File: src/rtl/ctrlport_mu_sequencer.sv
// ctrlport_mu_sequencer
//
// CtrlPort initiator that steps the adaptive filter's mu register through a
// small table. Each step writes one table entry to REG_ADDR, optionally reads
// it back and compares, then waits dwell_cycles before the next step.
//
// Ports
//   ap_clk, ap_rst_n          clock, async active-low reset
//   start, abort              one-cycle control pulses
//   loop_en, verify_en        wrap-around enable, readback enable
//   dwell_cycles              idle cycles between steps
//   cfg_wr_en/idx/mu          table write port (usable in any state)
//   m_ctrlport_req_*          request side (wr/rd pulses, address, data)
//   m_ctrlport_resp_ack/data  response side
//   busy, done                status: not idle / sequence completed pulse
//   err_timeout/err_mismatch  sticky errors, cleared by an accepted start
//   cur_idx                   table entry currently being applied
module ctrlport_mu_sequencer #(
  parameter int          NUM_STEPS = 4,
  parameter logic [19:0] REG_ADDR  = 20'h00000,
  parameter int          TIMEOUT   = 64,
  parameter int          DWELL_W   = 16
) (
  input  logic                         ap_clk,
  input  logic                         ap_rst_n,
  input  logic                         start,
  input  logic                         abort,
  input  logic                         loop_en,
  input  logic                         verify_en,
  input  logic [DWELL_W-1:0]           dwell_cycles,
  input  logic                         cfg_wr_en,
  input  logic [$clog2(NUM_STEPS)-1:0] cfg_wr_idx,
  input  logic [31:0]                  cfg_wr_mu,
  output logic                         m_ctrlport_req_wr,
  output logic                         m_ctrlport_req_rd,
  output logic [19:0]                  m_ctrlport_req_addr,
  output logic [31:0]                  m_ctrlport_req_data,
  input  logic                         m_ctrlport_resp_ack,
  input  logic [31:0]                  m_ctrlport_resp_data,
  output logic                         busy,
  output logic                         done,
  output logic                         err_timeout,
  output logic                         err_mismatch,
  output logic [$clog2(NUM_STEPS)-1:0] cur_idx
);

  localparam int IDX_W = $clog2(NUM_STEPS);
  localparam int CNT_W = $clog2(TIMEOUT + 1);

  localparam logic [IDX_W-1:0]   IDX_ONE    = IDX_W'(1);
  localparam logic [IDX_W-1:0]   LAST_IDX   = IDX_W'(NUM_STEPS - 1);
  localparam logic [CNT_W-1:0]   CNT_ONE    = CNT_W'(1);
  localparam logic [CNT_W-1:0]   TIMEOUT_C  = CNT_W'(TIMEOUT);
  localparam logic [DWELL_W-1:0] DWELL_ONE  = DWELL_W'(1);

  localparam logic [2:0] S_IDLE  = 3'd0;
  localparam logic [2:0] S_WR    = 3'd1;
  localparam logic [2:0] S_WACK  = 3'd2;
  localparam logic [2:0] S_RD    = 3'd3;
  localparam logic [2:0] S_RACK  = 3'd4;
  localparam logic [2:0] S_DWELL = 3'd5;

  logic [2:0]         state;
  logic [IDX_W-1:0]   idx;
  logic [IDX_W-1:0]   idx_next;
  logic [CNT_W-1:0]   wait_cnt;
  logic [DWELL_W-1:0] dwell_cnt;
  logic               abort_q;
  logic [31:0]        mu_tab [NUM_STEPS];

  // The table has no reset; it is only meaningful once software fills it.
  always_ff @(posedge ap_clk) begin
    if (cfg_wr_en) begin
      mu_tab[cfg_wr_idx] <= cfg_wr_mu;
    end
  end

  // NUM_STEPS is a power of two, so the natural wrap gives modulo indexing.
  assign idx_next = idx + IDX_ONE;

  // req_data is captured on the edge that enters WR, so a later table write
  // to the same entry cannot disturb the request already in flight. The
  // captured value is also the reference for the readback compare.
  always_ff @(posedge ap_clk or negedge ap_rst_n) begin
    if (!ap_rst_n) begin
      state               <= S_IDLE;
      idx                 <= '0;
      wait_cnt            <= '0;
      dwell_cnt           <= '0;
      abort_q             <= 1'b0;
      m_ctrlport_req_data <= '0;
      done                <= 1'b0;
      err_timeout         <= 1'b0;
      err_mismatch        <= 1'b0;
    end else begin
      done <= 1'b0;
      if (abort) begin
        abort_q <= 1'b1;
      end
      case (state)
        S_IDLE: begin
          if (abort || abort_q) begin
            abort_q <= 1'b0;
          end else if (start) begin
            err_timeout         <= 1'b0;
            err_mismatch        <= 1'b0;
            idx                 <= '0;
            m_ctrlport_req_data <= mu_tab[0];
            state               <= S_WR;
          end
        end
        S_WR: begin
          wait_cnt <= CNT_ONE;
          state    <= S_WACK;
        end
        S_WACK: begin
          if (m_ctrlport_resp_ack) begin
            dwell_cnt <= dwell_cycles;
            state     <= verify_en ? S_RD : S_DWELL;
          end else if (wait_cnt == TIMEOUT_C) begin
            err_timeout <= 1'b1;
            state       <= S_IDLE;
          end else begin
            wait_cnt <= wait_cnt + CNT_ONE;
          end
        end
        S_RD: begin
          wait_cnt <= CNT_ONE;
          state    <= S_RACK;
        end
        S_RACK: begin
          if (m_ctrlport_resp_ack) begin
            if (m_ctrlport_resp_data != m_ctrlport_req_data) begin
              err_mismatch <= 1'b1;
              state        <= S_IDLE;
            end else begin
              dwell_cnt <= dwell_cycles;
              state     <= S_DWELL;
            end
          end else if (wait_cnt == TIMEOUT_C) begin
            err_timeout <= 1'b1;
            state       <= S_IDLE;
          end else begin
            wait_cnt <= wait_cnt + CNT_ONE;
          end
        end
        S_DWELL: begin
          // DWELL is the only mid-sequence point where no request is pending,
          // so a latched abort is honoured here and nowhere else.
          if (abort || abort_q) begin
            abort_q <= 1'b0;
            state   <= S_IDLE;
          end else if (dwell_cnt == '0) begin
            if (idx == LAST_IDX && !loop_en) begin
              done  <= 1'b1;
              state <= S_IDLE;
            end else begin
              idx                 <= idx_next;
              m_ctrlport_req_data <= mu_tab[idx_next];
              state               <= S_WR;
            end
          end else begin
            dwell_cnt <= dwell_cnt - DWELL_ONE;
          end
        end
        default: begin
          state <= S_IDLE;
        end
      endcase
    end
  end

  // Request strobes and address decode straight from the state so they are
  // single-cycle by construction and can never overlap.
  assign m_ctrlport_req_wr   = (state == S_WR);
  assign m_ctrlport_req_rd   = (state == S_RD);
  assign m_ctrlport_req_addr = (state == S_WR || state == S_WACK ||
                                state == S_RD || state == S_RACK) ? REG_ADDR : 20'h00000;
  assign busy                = (state != S_IDLE);
  assign cur_idx             = idx;

endmodule

File: config.mk
export PLATFORM = ihp-sg13g2
export DESIGN_NAME = ctrlport_mu_sequencer
export DESIGN_NICKNAME = d
export VERILOG_FILES = /design/src/rtl/ctrlport_mu_sequencer.sv
export SDC_FILE = /design/constraint.sdc
export NUM_CORES = 1
export LEC_CHECK = 0
export BUFFER_PORTS_ARGS = -buffer_cell sg13g2_buf_2
export CORE_MARGIN = 25
export CORE_UTILIZATION = 55
export CTS_CLUSTER_SIZE = 4
export DETAILED_ROUTE_END_ITERATION = 8
export PLACE_DENSITY = 0.84
export RECOVER_POWER = 25
export SLEW_MARGIN = 15
export SYNTH_ARGS = -nofsm -noshare
export SYNTH_HDL_FRONTEND = slang
export SYNTH_SLANG_ARGS = --single-unit
File: constraint.sdc
create_clock -name ap_clk -period 3.5 [get_ports ap_clk]
set_clock_uncertainty 0.05 [all_clocks]
set_input_delay 0.175 -clock ap_clk [delete_from_list [all_inputs] [get_ports ap_clk]]
set_output_delay 0.175 -clock ap_clk [all_outputs]
set_load 0.05 [all_outputs]
==> Word-level counts from Yosys, hierarchy flattened <==
Memory sizes are Yosys's and may differ from the RTL's.
Index checks and enable logic that the tools add are counted.
{ "word_totals": {"word_cells": 104, "reg_bits": 64, "mem_bits_rw": 128, "output_inout_bits": 60, "input_bits": 90, "n_memories": 1} }
{ "memory_table": {"columns": ["name", "words", "word_bits", "read_ports", "rd_ports_with_merged_regs", "write_ports", "line", "text"], "rows": [
  ["mu_tab", 4, 32, 2, 0, 1, "69", "logic [31:0] mu_tab [NUM_STEPS];"]
]} }
{ "classes": {"add_sub_neg": 3, "n_reduce_logical": 20, "n_mux": 49, "n_eq_ne": 22} }
{ "ops": {"columns": ["cell", "count"], "rows": [
  ["32-bit 2-to-1 mux", 5],
  ["16-bit 2-to-1 mux", 5],
  ["32-bit one-hot mux with 2 select lines", 1],
  ["16-bit one-hot mux with 3 select lines", 1],
  ["32-bit inequality test", 1],
  ["3-bit 2-to-1 mux", 9],
  ["2-bit inequality test (second input constant)", 12],
  ["3-bit one-hot mux with 6 select lines", 1],
  ["16-bit zero test", 1],
  ["1-bit 2-to-1 mux", 16],
  ["16-bit by 1-bit subtractor with 16-bit output (second input constant)", 1],
  ["7-bit 2-to-1 mux", 2],
  ["7-bit one-hot mux with 2 select lines", 1],
  ["6-bit AND reduction", 2],
  ["2-bit 2-to-1 mux", 5],
  ["5-bit AND reduction", 2],
  ["2-bit nonzero test", 4],
  ["7-bit by 1-bit adder with 7-bit output (second input constant)", 1],
  ["7-bit equality test (second input constant)", 1],
  ["3-bit by 2-bit equality test with 1-bit output (second input constant)", 2],
  ["3-bit equality test (second input constant)", 2],
  ["3-bit AND reduction", 2],
  ["3-bit nonzero test", 2],
  ["2-bit OR reduction", 3],
  ["other kinds (11)", 12]
]} }

==> Depth between registers and ports, before layout <==
Gate-level depths: netlist of the first run.
{ "depth": {"depth_word": 6, "depth_mapped": 10, "mapped_depth_nobuf": 7} }

==> Worst setup path after synthesis of the first run <==
Ideal clock, no wire load.
{ "synth_path": {"kind": "register to register", "start": "register m_ctrlport_req_data[23]", "end": "register dwell_cnt[13]", "arrival_ps": 1388, "setup_time_ps": 142, "period_less_slack_ps": 1580, "stages_incl_launch_ff": 9, "setup_slack_ps": 1920, "required_ps": 3308, "path_buffers": 2, "cell_sequence": "dfrbpq_1 xnor2_1 nand4_1 nor4_1 and3_1 buf_4 o21ai_1 buf_8 a221oi_1"} }
{ "synth_via": {"elab_chain_len": 3} }
{ "synth_rtl": {"columns": ["element", "line", "text"], "rows": [
  ["from (decl)", "37", "output logic [31:0] m_ctrlport_req_data,"],
  ["from (signal assigned)", "108", "m_ctrlport_req_data <= mu_tab[0];"],
  ["from (signal assigned)", "159", "m_ctrlport_req_data <= mu_tab[idx_next];"],
  ["32-bit inequality test", "133", "if (m_ctrlport_resp_data != m_ctrlport_req_data) begin"],
  ["2-bit inequality test (no line)", null, null],
  ["6-bit AND reduction (no line)", null, null],
  ["to (signal assigned)", "118", "dwell_cnt <= dwell_cycles;"],
  ["to (signal assigned)", "137", "dwell_cnt <= dwell_cycles;"],
  ["to (signal assigned)", "163", "dwell_cnt <= dwell_cnt - DWELL_ONE;"],
  ["to (decl)", "67", "logic [DWELL_W-1:0] dwell_cnt;"]
]} }
No other way between the ends.
A chain may end at the register's enable or synchronous reset.

==> Worst setup path in the final report of the first run <==
{ "layout_path": {"start": "register dwell_cnt[9]", "end": "register m_ctrlport_req_data[9]"} }
{ "layout_via": {"elab_chain_len": 3} }
{ "layout_rtl": {"columns": ["element", "line", "text"], "rows": [
  ["16-bit zero test", "153", "end else if (dwell_cnt == '0) begin"],
  ["2-bit inequality test (no line)", null, null],
  ["6-bit AND reduction (no line)", null, null]
]} }
No other way between the ends.

==> results.py, run 1 <==
metrics = {
    "placement": {
        "gp_congestion": 0.558,
        "dpl.hpwl_mm": 29.7,
        "port_buffers": 129,
    },
    "die": {
        "taps": 0,
        "core_um2": 30700,
        "die_h_um": 227,
        "die_w_um": 227,
        "initial_core_util_pct": 56.2,
        "rows": 46,
        "io_pins": 150,
        "die_area_um2": 51600,
    },
    "sta": {
        "max_freq_mhz": 461,
        "rsz0062_at_grt": "no",
        "slew_viol_final": 0,
        "drv_fanout": 1,
        "setup-tns-final_ns": 0,
        "relSlewSlack_pct": 66.9,
        "finalHoldViolations": 0,
        "finalCritPeriodShare_pct": 62.0,
        "worst_slew_pin_slew_ns": 0.829,
        "layout_min_cycle_time_ns": 2.17,
        "final-setup-viol-count": 0,
    },
    "drt": {
        "dr.pass1.iters": 5,
        "antenna_left": 0,
        "totalWireLength_mm": 38.0,
        "vias": 7667,
        "drc": 0,
        "wire_per_inst_um": 30.1,
        "drt_iter0_markers": 479,
        "vias_per_cell": 6.08,
    },
    "layout": {
        "area_delta_synth_final_pct": 24.5,
        "multi_input_area_um2": 6990,
        "nNetsFinal": 1354,
        "fillers": 1375,
        "drive_gt1_share_pct": 14.6,
        "regArea_um2": 9410,
        "antenna_cells": 0,
    },
    "power_and_ir_drop": {
        "total_power_mw": 7.83,
        "pwr-share-clk_pct": 25.9,
        "ir_drop_uv": 4860,
        "p_comb_share_pct": 22.6,
        "switching_share_pct": 26.6,
        "p_int_mw": 5.75,
        "p_seq_share_pct": 51.5,
        "p_leak_nw": 735,
        "power_density_nw_per_um2": 364,
        "switchingPower_mw": 2.08,
    },
    "synth": {
        "yosys_register_bits": 192,
        "ys_top_cells_by_count": "192 x dfrbpq_1, 138 x mux2_1, 80 x a21oi_1",
        "ys_warn_count": 1,
        "yosysUniqueCellTypes": 34,
        "synthTopCellsByArea": "dfrbpq_1 55%, mux2_1 15%, a21oi_1 4.2%, xnor2_1 2.9%, o21ai_1 2.8%",
        "yosysTopAreaCell": "dfrbpq_1",
        "ys_seq_area_share_pct": 54.5,
        "synth_area_um2": 17300,
        "synth_cells": 900,
        "synth.top_cell.area_share_pct": 54.5,
        "synth_flop_cell": "dfrbpq_1",
        "yosysMostFrequentCell": "dfrbpq_1",
        "syn_avg_cell_area_um2": 19.2,
    },
    "setup_path": {
        "rr_startpoint": "dwell_cnt[9]$_DFFE_PN0P_",
        "worst_setup_path_start_kind": "flop",
        "crit_required_ns": 3.70,
        "crit_type": "reg2reg",
        "rr_worst_depth": 10,
        "path_max_fanout": 8,
        "r2r_end": "m_ctrlport_req_data[9]$_DFFE_PN0P_",
        "r2r_slack_ns": 1.33,
        "crit_path_end": "m_ctrlport_req_data[9]$_DFFE_PN0P_",
        "endpoint_kind": "flop",
        "critPathLaunch": "dwell_cnt[9]$_DFFE_PN0P_",
        "arrival_ns": 2.37,
    },
    "clock_network": {
        "cts_buffers": 49,
        "clkSinkCount": 192,
        "cts_tree": "built",
        "cts_root_buf": "buf_8",
        "clkLatencyLatePin_ns": 0.37,
        "cts_setup_buffers": 0,
        "clk_pin_slew_ns": 0.03,
        "htreeDepth": 5,
        "clk_path_buf_depth": 3,
    },
    "run": {
        "maxCapViolCount": 0,
    },
    "global_routing": {
        "grt_pass1_wl_mm": 57.1,
        "grt_pass1_vias": 7811,
        "grt_antenna_before_repair": 0,
        "grt_overflow_total": 0,
        "grt_max_degree": 17,
        "grt.total_usage_pct": 9.67,
    },
    "run_status": {
        "status": "finished, violations left",
        "violations": "max-fanout violations",
    },
    "worst_hold_path": {
        "hold_class": "in2reg",
    },
}
==> final cells by class <==
class | count | share of cell area, %
clock buffer | 49 | 7.00
sequential | 192 | 43.8
inverter | 22 | 0.574
tie | 148 | 5.00
multi-input combinational | 601 | 32.5
timing repair buffer | 250 | 11.1
==> what timing repair did <==
item | in CTS | in global routing
hold buffers | 38 | 0
endpoints found under the hold margin | 138 | 0
gates resized for setup | 0 | 0
==> how the worst min path moves through the flow <==
stage                             from                         to  slack, ns  cells past startpoint
2_1_floorplan                  loop_en             done$_DFF_PN0_       0.19                      1
3_3_place_gp   err_timeout$_DFFE_PN0P_    err_timeout$_DFFE_PN0P_       0.22                      2
3_5_place_dp   err_timeout$_DFFE_PN0P_    err_timeout$_DFFE_PN0P_       0.24                      2
4_1_cts                dwell_cycles[0]   dwell_cnt[0]$_DFFE_PN0P_      0.001                      3
5_1_grt               dwell_cycles[15]  dwell_cnt[15]$_DFFE_PN0P_      0.008                      4
6_report               dwell_cycles[0]   dwell_cnt[0]$_DFFE_PN0P_       0.03                      3
==> cell families (layout without fill, tap and decap cells) <==
logic type	Yosys count	in the layout	synth area share [%]
AND/OR/NAND/NOR	233	233	11.7
flip-flops	192	192	54.5
AO/OA/AOI/OAI	191	191	11.0
multiplexers	138	138	14.5
buffers and inverters	105	321	4.89
XOR/XNOR	39	39	3.28
other	2	148	0.0841
==> state kept, by name (all words and copies together) (netlist names) <==
name                 count
abort_q                  1
cur_idx                  2
done                     1
dwell_cnt               16
err_mismatch             1
err_timeout              1
m_ctrlport_req_data     32
mu_tab                 128
state                    3
wait_cnt                 7
==> critical path, cell delays in order (launching register included) <==
cell	delay [ns]
dfrbpq_1	0.22
nor4_2	0.23
nand4_1	0.22
or3_2	0.22
a21oi_1	0.26
buf_1	0.21
buf_1	0.17
buf_1	0.17
buf_1	0.18
nor2_1	0.06
a21oi_1	0.07
==> power by group through the flow <==
| stage | clock (mW) | combinational [mW] | sequential [mW] |
|---|---|---|---|
| after floorplan | 0 | 0.983 | 4.24 |
| after detailed placement | 0 | 1.72 | 4.05 |
| after global placement | 0 | 1.69 | 4.03 |
| after global routing | 2.12 | 1.90 | 4.08 |
| after CTS | 2.03 | 1.76 | 4.03 |
| final | 2.02 | 1.77 | 4.03 |
==> cells in the final DEF (no fill, tap or decap), drive strengths merged, types with 5 or more instances in the layout <==
cell | Yosys | final
mux2 | 138 | 138
tielo | 1 | 20
dlygate4sd3 | 0 | 38
dfrbpq | 192 | 192
nor2 | 62 | 62
nor3 | 15 | 15
buf | 83 | 261
and2 | 43 | 43
nor2b | 10 | 10
xnor2 | 34 | 34
o21ai | 54 | 54
nand2b | 6 | 6
nand3 | 17 | 17
a21oi | 80 | 80
nor4 | 7 | 7
a221oi | 16 | 16
nand2 | 50 | 50
xor2 | 5 | 5
nand4 | 15 | 15
a22oi | 41 | 41
inv | 22 | 22
tiehi | 1 | 128
==> per-layer routing <==
metal	up-vias	track usage, %	share of wire [%]	wire length [um]
Metal1	3890	-	-	-
Metal2	3570	25.3	55	20900
Metal3	202	14.4	42	16000
Metal4	5	0.0852	2.9	1100
Metal5	-	0	0.11	40
==> through the flow <==
stage | util, % | worst slack (ns) | hold WS [ns] | cell area (um^2) | cells
2_1_floorplan | - | 1.92 | 0.186 | 18300 | 1046
3_3_place_gp | 63.1 | 1.46 | 0.223 | 19400 | 1175
6_report | 69.9 | 1.33 | 0.0253 | 21500 | 1262
3_5_place_dp | 63.1 | 1.38 | 0.242 | 19400 | 1175
4_1_cts | 70.0 | 1.34 | 0.00140 | 21500 | 1262
5_1_grt | 69.9 | 1.14 | 0.00829 | 21500 | 1262
No activity file was read; power rests on OpenSTA's default activity.
==> run 2: changes to the inputs <==
- clock period: 3.5 -> 2.05 ns (I/O delays scaled with it)
==> run 2 against run 1 <==
The run still ends with max-fanout violations unresolved. Critical path depth down 3. Core utilization rose by 1.3 points. Combinational power grew 78%. Critical path type unchanged. Largest cell class unchanged. Highest routed layer unchanged.
==> results.py, run 2 (same netlist as run 1, synthesis figures left out) <==
metrics = {
    "placement": {
        "dpl.cell_count": 1180,
        "dpl.hpwl_mm": 29.9,
        "port_buffers": 129,
        "gp_congestion": 0.553,
    },
    "setup_path": {
        "arrival_ns": 2.17,
        "endpoint_kind": "flop",
        "worst_setup_path_start_kind": "flop",
        "critPathSlowestCell": "and3_1",
        "rr_startpoint": "m_ctrlport_req_data[30]$_DFFE_PN0P_",
        "crit_type": "reg2reg",
        "path_max_fanout": 7,
        "critPathLaunch": "m_ctrlport_req_data[30]$_DFFE_PN0P_",
        "crit_path_cell_trace": "xnor2_1 -> nand4_1 -> nor4_2 -> and3_1 -> o21ai_1 -> buf_1 -> a221oi_1",
        "slowest_delay_ns": 0.28,
        "crit_required_ns": 2.22,
    },
    "layout": {
        "layout_commonest_cell": "dfrbpq_1",
        "largestRegisters": "mu_tab (128), m_ctrlport_req_data (32), dwell_cnt (16)",
        "regArea_um2": 9410,
        "drive_gt1_share_pct": 15.4,
        "antenna_cells": 0,
        "nNetsFinal": 1374,
        "layout_common_cells": "192 x dfrbpq_1, 138 x mux2_1, 131 x buf_2",
        "postLayoutCoreUtil_pct": 71.2,
        "fillers": 1303,
        "multi_input_area_um2": 7010,
        "largest_register_ffs": 128,
        "largest-register": "mu_tab",
        "area_delta_synth_final_pct": 26.8,
        "final_cells": 1282,
    },
    "sta": {
        "finalHoldViolations": 0,
        "drv_fanout": 1,
        "slew_viol_final": 0,
        "layout_min_cycle_time_ns": 1.99,
        "max_freq_mhz": 502,
        "finalCritPeriodShare_pct": 97.2,
        "final-setup-viol-count": 0,
        "relSlewSlack_pct": 66.3,
        "worst_slew_pin_slew_ns": 0.844,
    },
    "drt": {
        "vias": 7883,
        "drt_iter0_markers": 513,
        "wl_metal2_mm": 21.3,
        "dr.pass1.iters": 5,
        "dr_wl_metal3_mm": 16.5,
        "totalWireLength_mm": 39.2,
        "antenna_left": 0,
        "wire_per_inst_um": 30.6,
        "vias_per_cell": 6.15,
        "drc": 0,
        "route.metal4.wl_mm": 1.34,
    },
    "power_and_ir_drop": {
        "power_density_nw_per_um2": 616,
        "p_leak_nw": 728,
        "ir_drop_uv": 12400,
    },
    "die": {
        "die_area_um2": 51600,
        "core_um2": 30700,
        "die_w_um": 227,
        "die_h_um": 227,
        "rows": 46,
        "io_pins": 150,
        "initial_core_util_pct": 56.2,
        "taps": 0,
    },
    "clock_network": {
        "cts_buffers": 49,
        "clk_path_buf_depth": 3,
        "clk_pin_slew_ns": 0.03,
        "cts_root_buf": "buf_8",
        "clkLatencyLatePin_ns": 0.37,
        "cts_setup_buffers": 0,
        "clkSinkCount": 192,
        "htreeDepth": 5,
        "cts_tree": "built",
    },
    "run": {
        "maxCapViolCount": 0,
    },
    "global_routing": {
        "grt_pass1_wl_mm": 58.8,
        "grt.total_usage_pct": 10.0,
        "grt_overflow_total": 0,
        "grt_pass1_vias": 7998,
        "grt_max_degree": 17,
        "grt_antenna_before_repair": 0,
    },
    "run_status": {
        "violations": "max-fanout violations",
        "status": "finished, violations left",
    },
    "worst_hold_path": {
        "min_from": "dwell_cycles[7]",
        "hold_class": "in2reg",
    },
}
==> run 2: cell count changes in the layout (fill, tap and decap cells not counted), moves of 4 or more <==
| cell | previous run | this run |
|---|---|---|
| buf_8 | 33 | 37 |
| buf_2 | 125 | 131 |
| buf_1 | 87 | 80 |
| dlygate4sd3_1 | 38 | 53 |
==> run 2: timing repair <==
item | 4_1_cts | 5_1_grt
endpoints found under the hold margin | 147 | 1
hold buffers | 52 | 1
setup endpoints to repair | 0 | 7
resized for setup | 0 | 2
==> run 2: layout make-up <==
cell class / count / share of cell area (%)
tie: 148 / 4.91
inverter: 22 / 0.564
multi-input combinational: 601 / 32.1
sequential: 192 / 43.0
timing repair buffer: 270 / 12.6
clock buffer: 49 / 6.88
==> run 2: per-stage QoR <==
step	power, mW	setup TNS, ns	hold slack [ns]	cell area (um^2)	worst slack, ns
2_1_floorplan	8.91	0	0.113	18300	0.470
3_3_place_gp	9.77	0	0.219	19500	0.177
3_5_place_dp	9.89	0	0.217	19500	0.0714
4_1_cts	13.4	0	0.0119	21900	0.0573
5_1_grt	14.0	-0.0164	0.0161	21900	-0.0164
6_report	13.5	0	0.0343	21900	0.0570
==> run 2: worst paths after layout <==
path                                                       end  slack [ns]  cells past startpoint
max                                   dwell_cnt[9]$_DFFE_PN0P_        0.06                      7
min                                   dwell_cnt[7]$_DFFE_PN0P_        0.03                      5
max reg2reg                           dwell_cnt[9]$_DFFE_PN0P_        0.06                      7
min reg2reg                            err_timeout$_DFFE_PN0P_        0.25                      2
max in group asynchronous             dwell_cnt[3]$_DFFE_PN0P_        1.11                      4
min in group asynchronous  m_ctrlport_req_data[11]$_DFFE_PN0P_        0.29                      2
==> run 2: where the power goes <==
part | switching (mW) | internal [mW] | total, mW
Sequential | 0.519 | 6.35 | 6.87
Combinational | 1.94 | 1.21 | 3.15
Clock | 1.15 | 2.32 | 3.47
==> run 2: critical path: cells and delay by family, from the launching register on <==
family	cells	cell delay, ns
DFF	1	0.21
buffers and inverters	1	0.20
and+or+nand+nor	3	0.70
AOI/OAI and AO/OA	2	0.42
xor gates and xnor gates	1	0.26
==> run 2: layer usage <==
metal / GRT usage (%) / share of wire (%)
Metal2: 26.1 / 54
Metal3: 15.0 / 42
Metal4: 0.128 / 3.4
Metal5: 0 / 0.21
==> run 3: changes to the inputs <==
--- a/config.mk
+++ b/config.mk
@@ -9,4 +9,5 @@
 export CORE_MARGIN = 25
 export CORE_UTILIZATION = 55
+export CTS_CLUSTER_DIAMETER = 30
 export CTS_CLUSTER_SIZE = 4
 export DETAILED_ROUTE_END_ITERATION = 8
==> constraint.sdc (replaced) <==
create_clock -name ap_clk -period 2.2 [get_ports ap_clk]
set_clock_uncertainty 0.05 [all_clocks]
set_input_delay 0.44 -clock ap_clk [delete_from_list [all_inputs] [get_ports ap_clk]]
set_output_delay 0.44 -clock ap_clk [all_outputs]
set_load 0.05 [all_outputs]
==> run 3 against run 2 <==
The flow still finishes with violations (max-fanout violations). Fmax rose by 2.6%. Wire length decreased by 4.6%. Critical path depth up 2. Register-to-register slack better by 0.20 ns. Largest cell class unchanged. Total power down 7.9%.
==> results.py, run 3 (same netlist as run 1, synthesis figures left out) <==
metrics = {
    "layout": {
        "final_cells": 1236,
        "fin_area_um2": 21000,
        "antenna_cells": 0,
        "layout_common_cells": "192 x dfrbpq_1, 140 x buf_2, 138 x mux2_1",
        "area_delta_synth_final_pct": 21.7,
        "drive_gt1_share_pct": 16.3,
        "layout_commonest_cell": "dfrbpq_1",
        "nNetsFinal": 1328,
        "postLayoutCoreUtil_pct": 68.4,
        "largestRegisters": "mu_tab (128), m_ctrlport_req_data (32), dwell_cnt (16)",
        "largest_register_ffs": 128,
        "largest-register": "mu_tab",
    },
    "drt": {
        "dr_wl_metal3_mm": 15.8,
        "route.metal4.wl_mm": 1.37,
        "drt_iter0_markers": 499,
        "wl_metal2_mm": 20.3,
        "totalWireLength_mm": 37.4,
        "wire_per_inst_um": 30.3,
        "vias_per_cell": 6.11,
        "vias": 7550,
        "drc": 0,
        "dr.pass1.iters": 4,
        "antenna_left": 0,
    },
    "setup_path": {
        "rr_startpoint": "state[1]$_DFFE_PN0P_",
        "path_max_fanout": 8,
        "arrival_ns": 2.13,
        "cp.buffers_inverters": 3,
        "slowest_delay_ns": 0.32,
        "worst_setup_path_start_kind": "flop",
        "r2r_slack_ns": 0.26,
        "r2r_end": "m_ctrlport_req_data[8]$_DFFE_PN0P_",
        "crit_required_ns": 2.39,
        "critPathSlowestCell": "nand3b_1",
        "endpoint_kind": "flop",
        "rr_worst_depth": 9,
        "crit_type": "reg2reg",
        "crit_path_cell_trace": "buf_1 -> nand3b_1 -> nand2_1 -> nand2b_1 -> a21oi_1 -> buf_2 -> buf_1 -> nor2_1 -> a21oi_1",
        "crit_family": "simple AND/OR/NAND/NOR gates",
    },
    "global_routing": {
        "grt.total_usage_pct": 9.49,
        "grt_antenna_before_repair": 0,
        "grt_overflow_total": 0,
        "grt_pass1_vias": 7628,
        "grt_pass1_wl_mm": 55.7,
        "grt_max_degree": 17,
    },
    "sta": {
        "timing.hold.ws_ns": 0.172,
        "max_freq_mhz": 515,
        "slew_viol_final": 0,
        "final-setup-viol-count": 0,
        "rsz0062_at_grt": "no",
        "setup-tns-final_ns": 0,
        "drv_fanout": 1,
        "layout_min_cycle_time_ns": 1.94,
        "relSlewSlack_pct": 77.3,
        "finalHoldViolations": 0,
        "worst_slew_pin_slew_ns": 0.570,
        "finalCritPeriodShare_pct": 88.3,
        "worst_slack_ns": 0.257,
    },
    "clock_network": {
        "postCtsHoldBufs": 0,
        "clk_pin_slew_ns": 0.03,
        "cts_tree": "built",
        "cts_setup_buffers": 0,
        "clkLatencyLatePin_ns": 0.37,
        "clk_path_buf_depth": 3,
        "clkSinkCount": 192,
        "cts_buffers": 49,
        "cts_resized": 0,
        "htreeDepth": 5,
        "cts_root_buf": "buf_8",
    },
    "power_and_ir_drop": {
        "p_seq_share_pct": 51.7,
        "total_power_mw": 12.4,
        "switchingPower_mw": 3.28,
        "switching_share_pct": 26.4,
        "p_int_mw": 9.13,
        "ir_drop_uv": 8930,
        "p_comb_share_pct": 22.4,
        "pwr-share-clk_pct": 26.0,
        "power_density_nw_per_um2": 591,
        "p_leak_nw": 763,
    },
    "run_status": {
        "status": "finished, violations left",
        "violations": "max-fanout violations",
    },
    "die": {
        "rows": 46,
        "taps": 0,
        "die_w_um": 227,
        "initial_core_util_pct": 56.2,
        "io_pins": 150,
        "die_area_um2": 51600,
        "die_h_um": 227,
        "core_um2": 30700,
    },
    "run": {
        "maxCapViolCount": 0,
    },
    "placement": {
        "dpl.hpwl_mm": 29.0,
        "dpl_cell_area_um2": 19500,
        "dpl.cell_count": 1187,
        "port_buffers": 129,
        "post-place-ws_ns": 0.0373,
        "gp_congestion": 0.555,
    },
    "worst_hold_path": {
        "hold_depth": 2,
        "min_from": "loop_en",
        "hold_path_end": "done$_DFF_PN0_",
        "hold_class": "in2reg",
    },
}
==> run 3: changes by cell type in the layout (fill, tap and decap cells not counted) <==
cell,previous run,this run
buf_1,80,81
buf_2,131,140
buf_4,2,3
buf_8,37,33
dlygate4sd3_1,53,0
nor4_1,2,4
nor4_2,5,3
==> run 3: worst max-delay path by stage <==
stage                                   startpoint                                  to  depth (start not counted)
after CTS                     state[1]$_DFFE_PN0P_  m_ctrlport_req_data[8]$_DFFE_PN0P_                          9
after global placement    m_ctrlport_resp_data[17]            dwell_cnt[4]$_DFFE_PN0P_                          8
final                         state[1]$_DFFE_PN0P_  m_ctrlport_req_data[8]$_DFFE_PN0P_                          9
after global routing          state[1]$_DFFE_PN0P_  m_ctrlport_req_data[0]$_DFFE_PN0P_                          9
after detailed placement  m_ctrlport_resp_data[17]            dwell_cnt[9]$_DFFE_PN0P_                          8
after floorplan           m_ctrlport_resp_data[23]           dwell_cnt[13]$_DFFE_PN0P_                          8
==> run 3: area by class of cell <==
class	instances	area, um^2
Clock buffer	49	1500
Timing Repair Buffer	224	1900
Multi-Input combinational cell	601	6990
Sequential cell	192	9410
Inverter	22	123
Fill cell	1363	9710
Tie cell	148	1070
==> run 3: routing by layer <==
metal	share of wire [%]	vias to the layer above	GRT usage (%)
Metal3	42	225	14.3
Metal1	-	3839	-
Metal2	54	3482	24.8
Metal4	3.7	4	0.0256
Metal5	0.053	-	0
==> run 3: power groups by stage <==
stage	Clock (mW)	Combinational [mW]	Sequential (mW)
6_report	3.22	2.78	6.42
3_5_place_dp	0	2.74	6.44
4_1_cts	3.23	2.77	6.42
2_1_floorplan	0	1.56	6.74
5_1_grt	3.37	2.99	6.50
3_3_place_gp	0	2.66	6.42
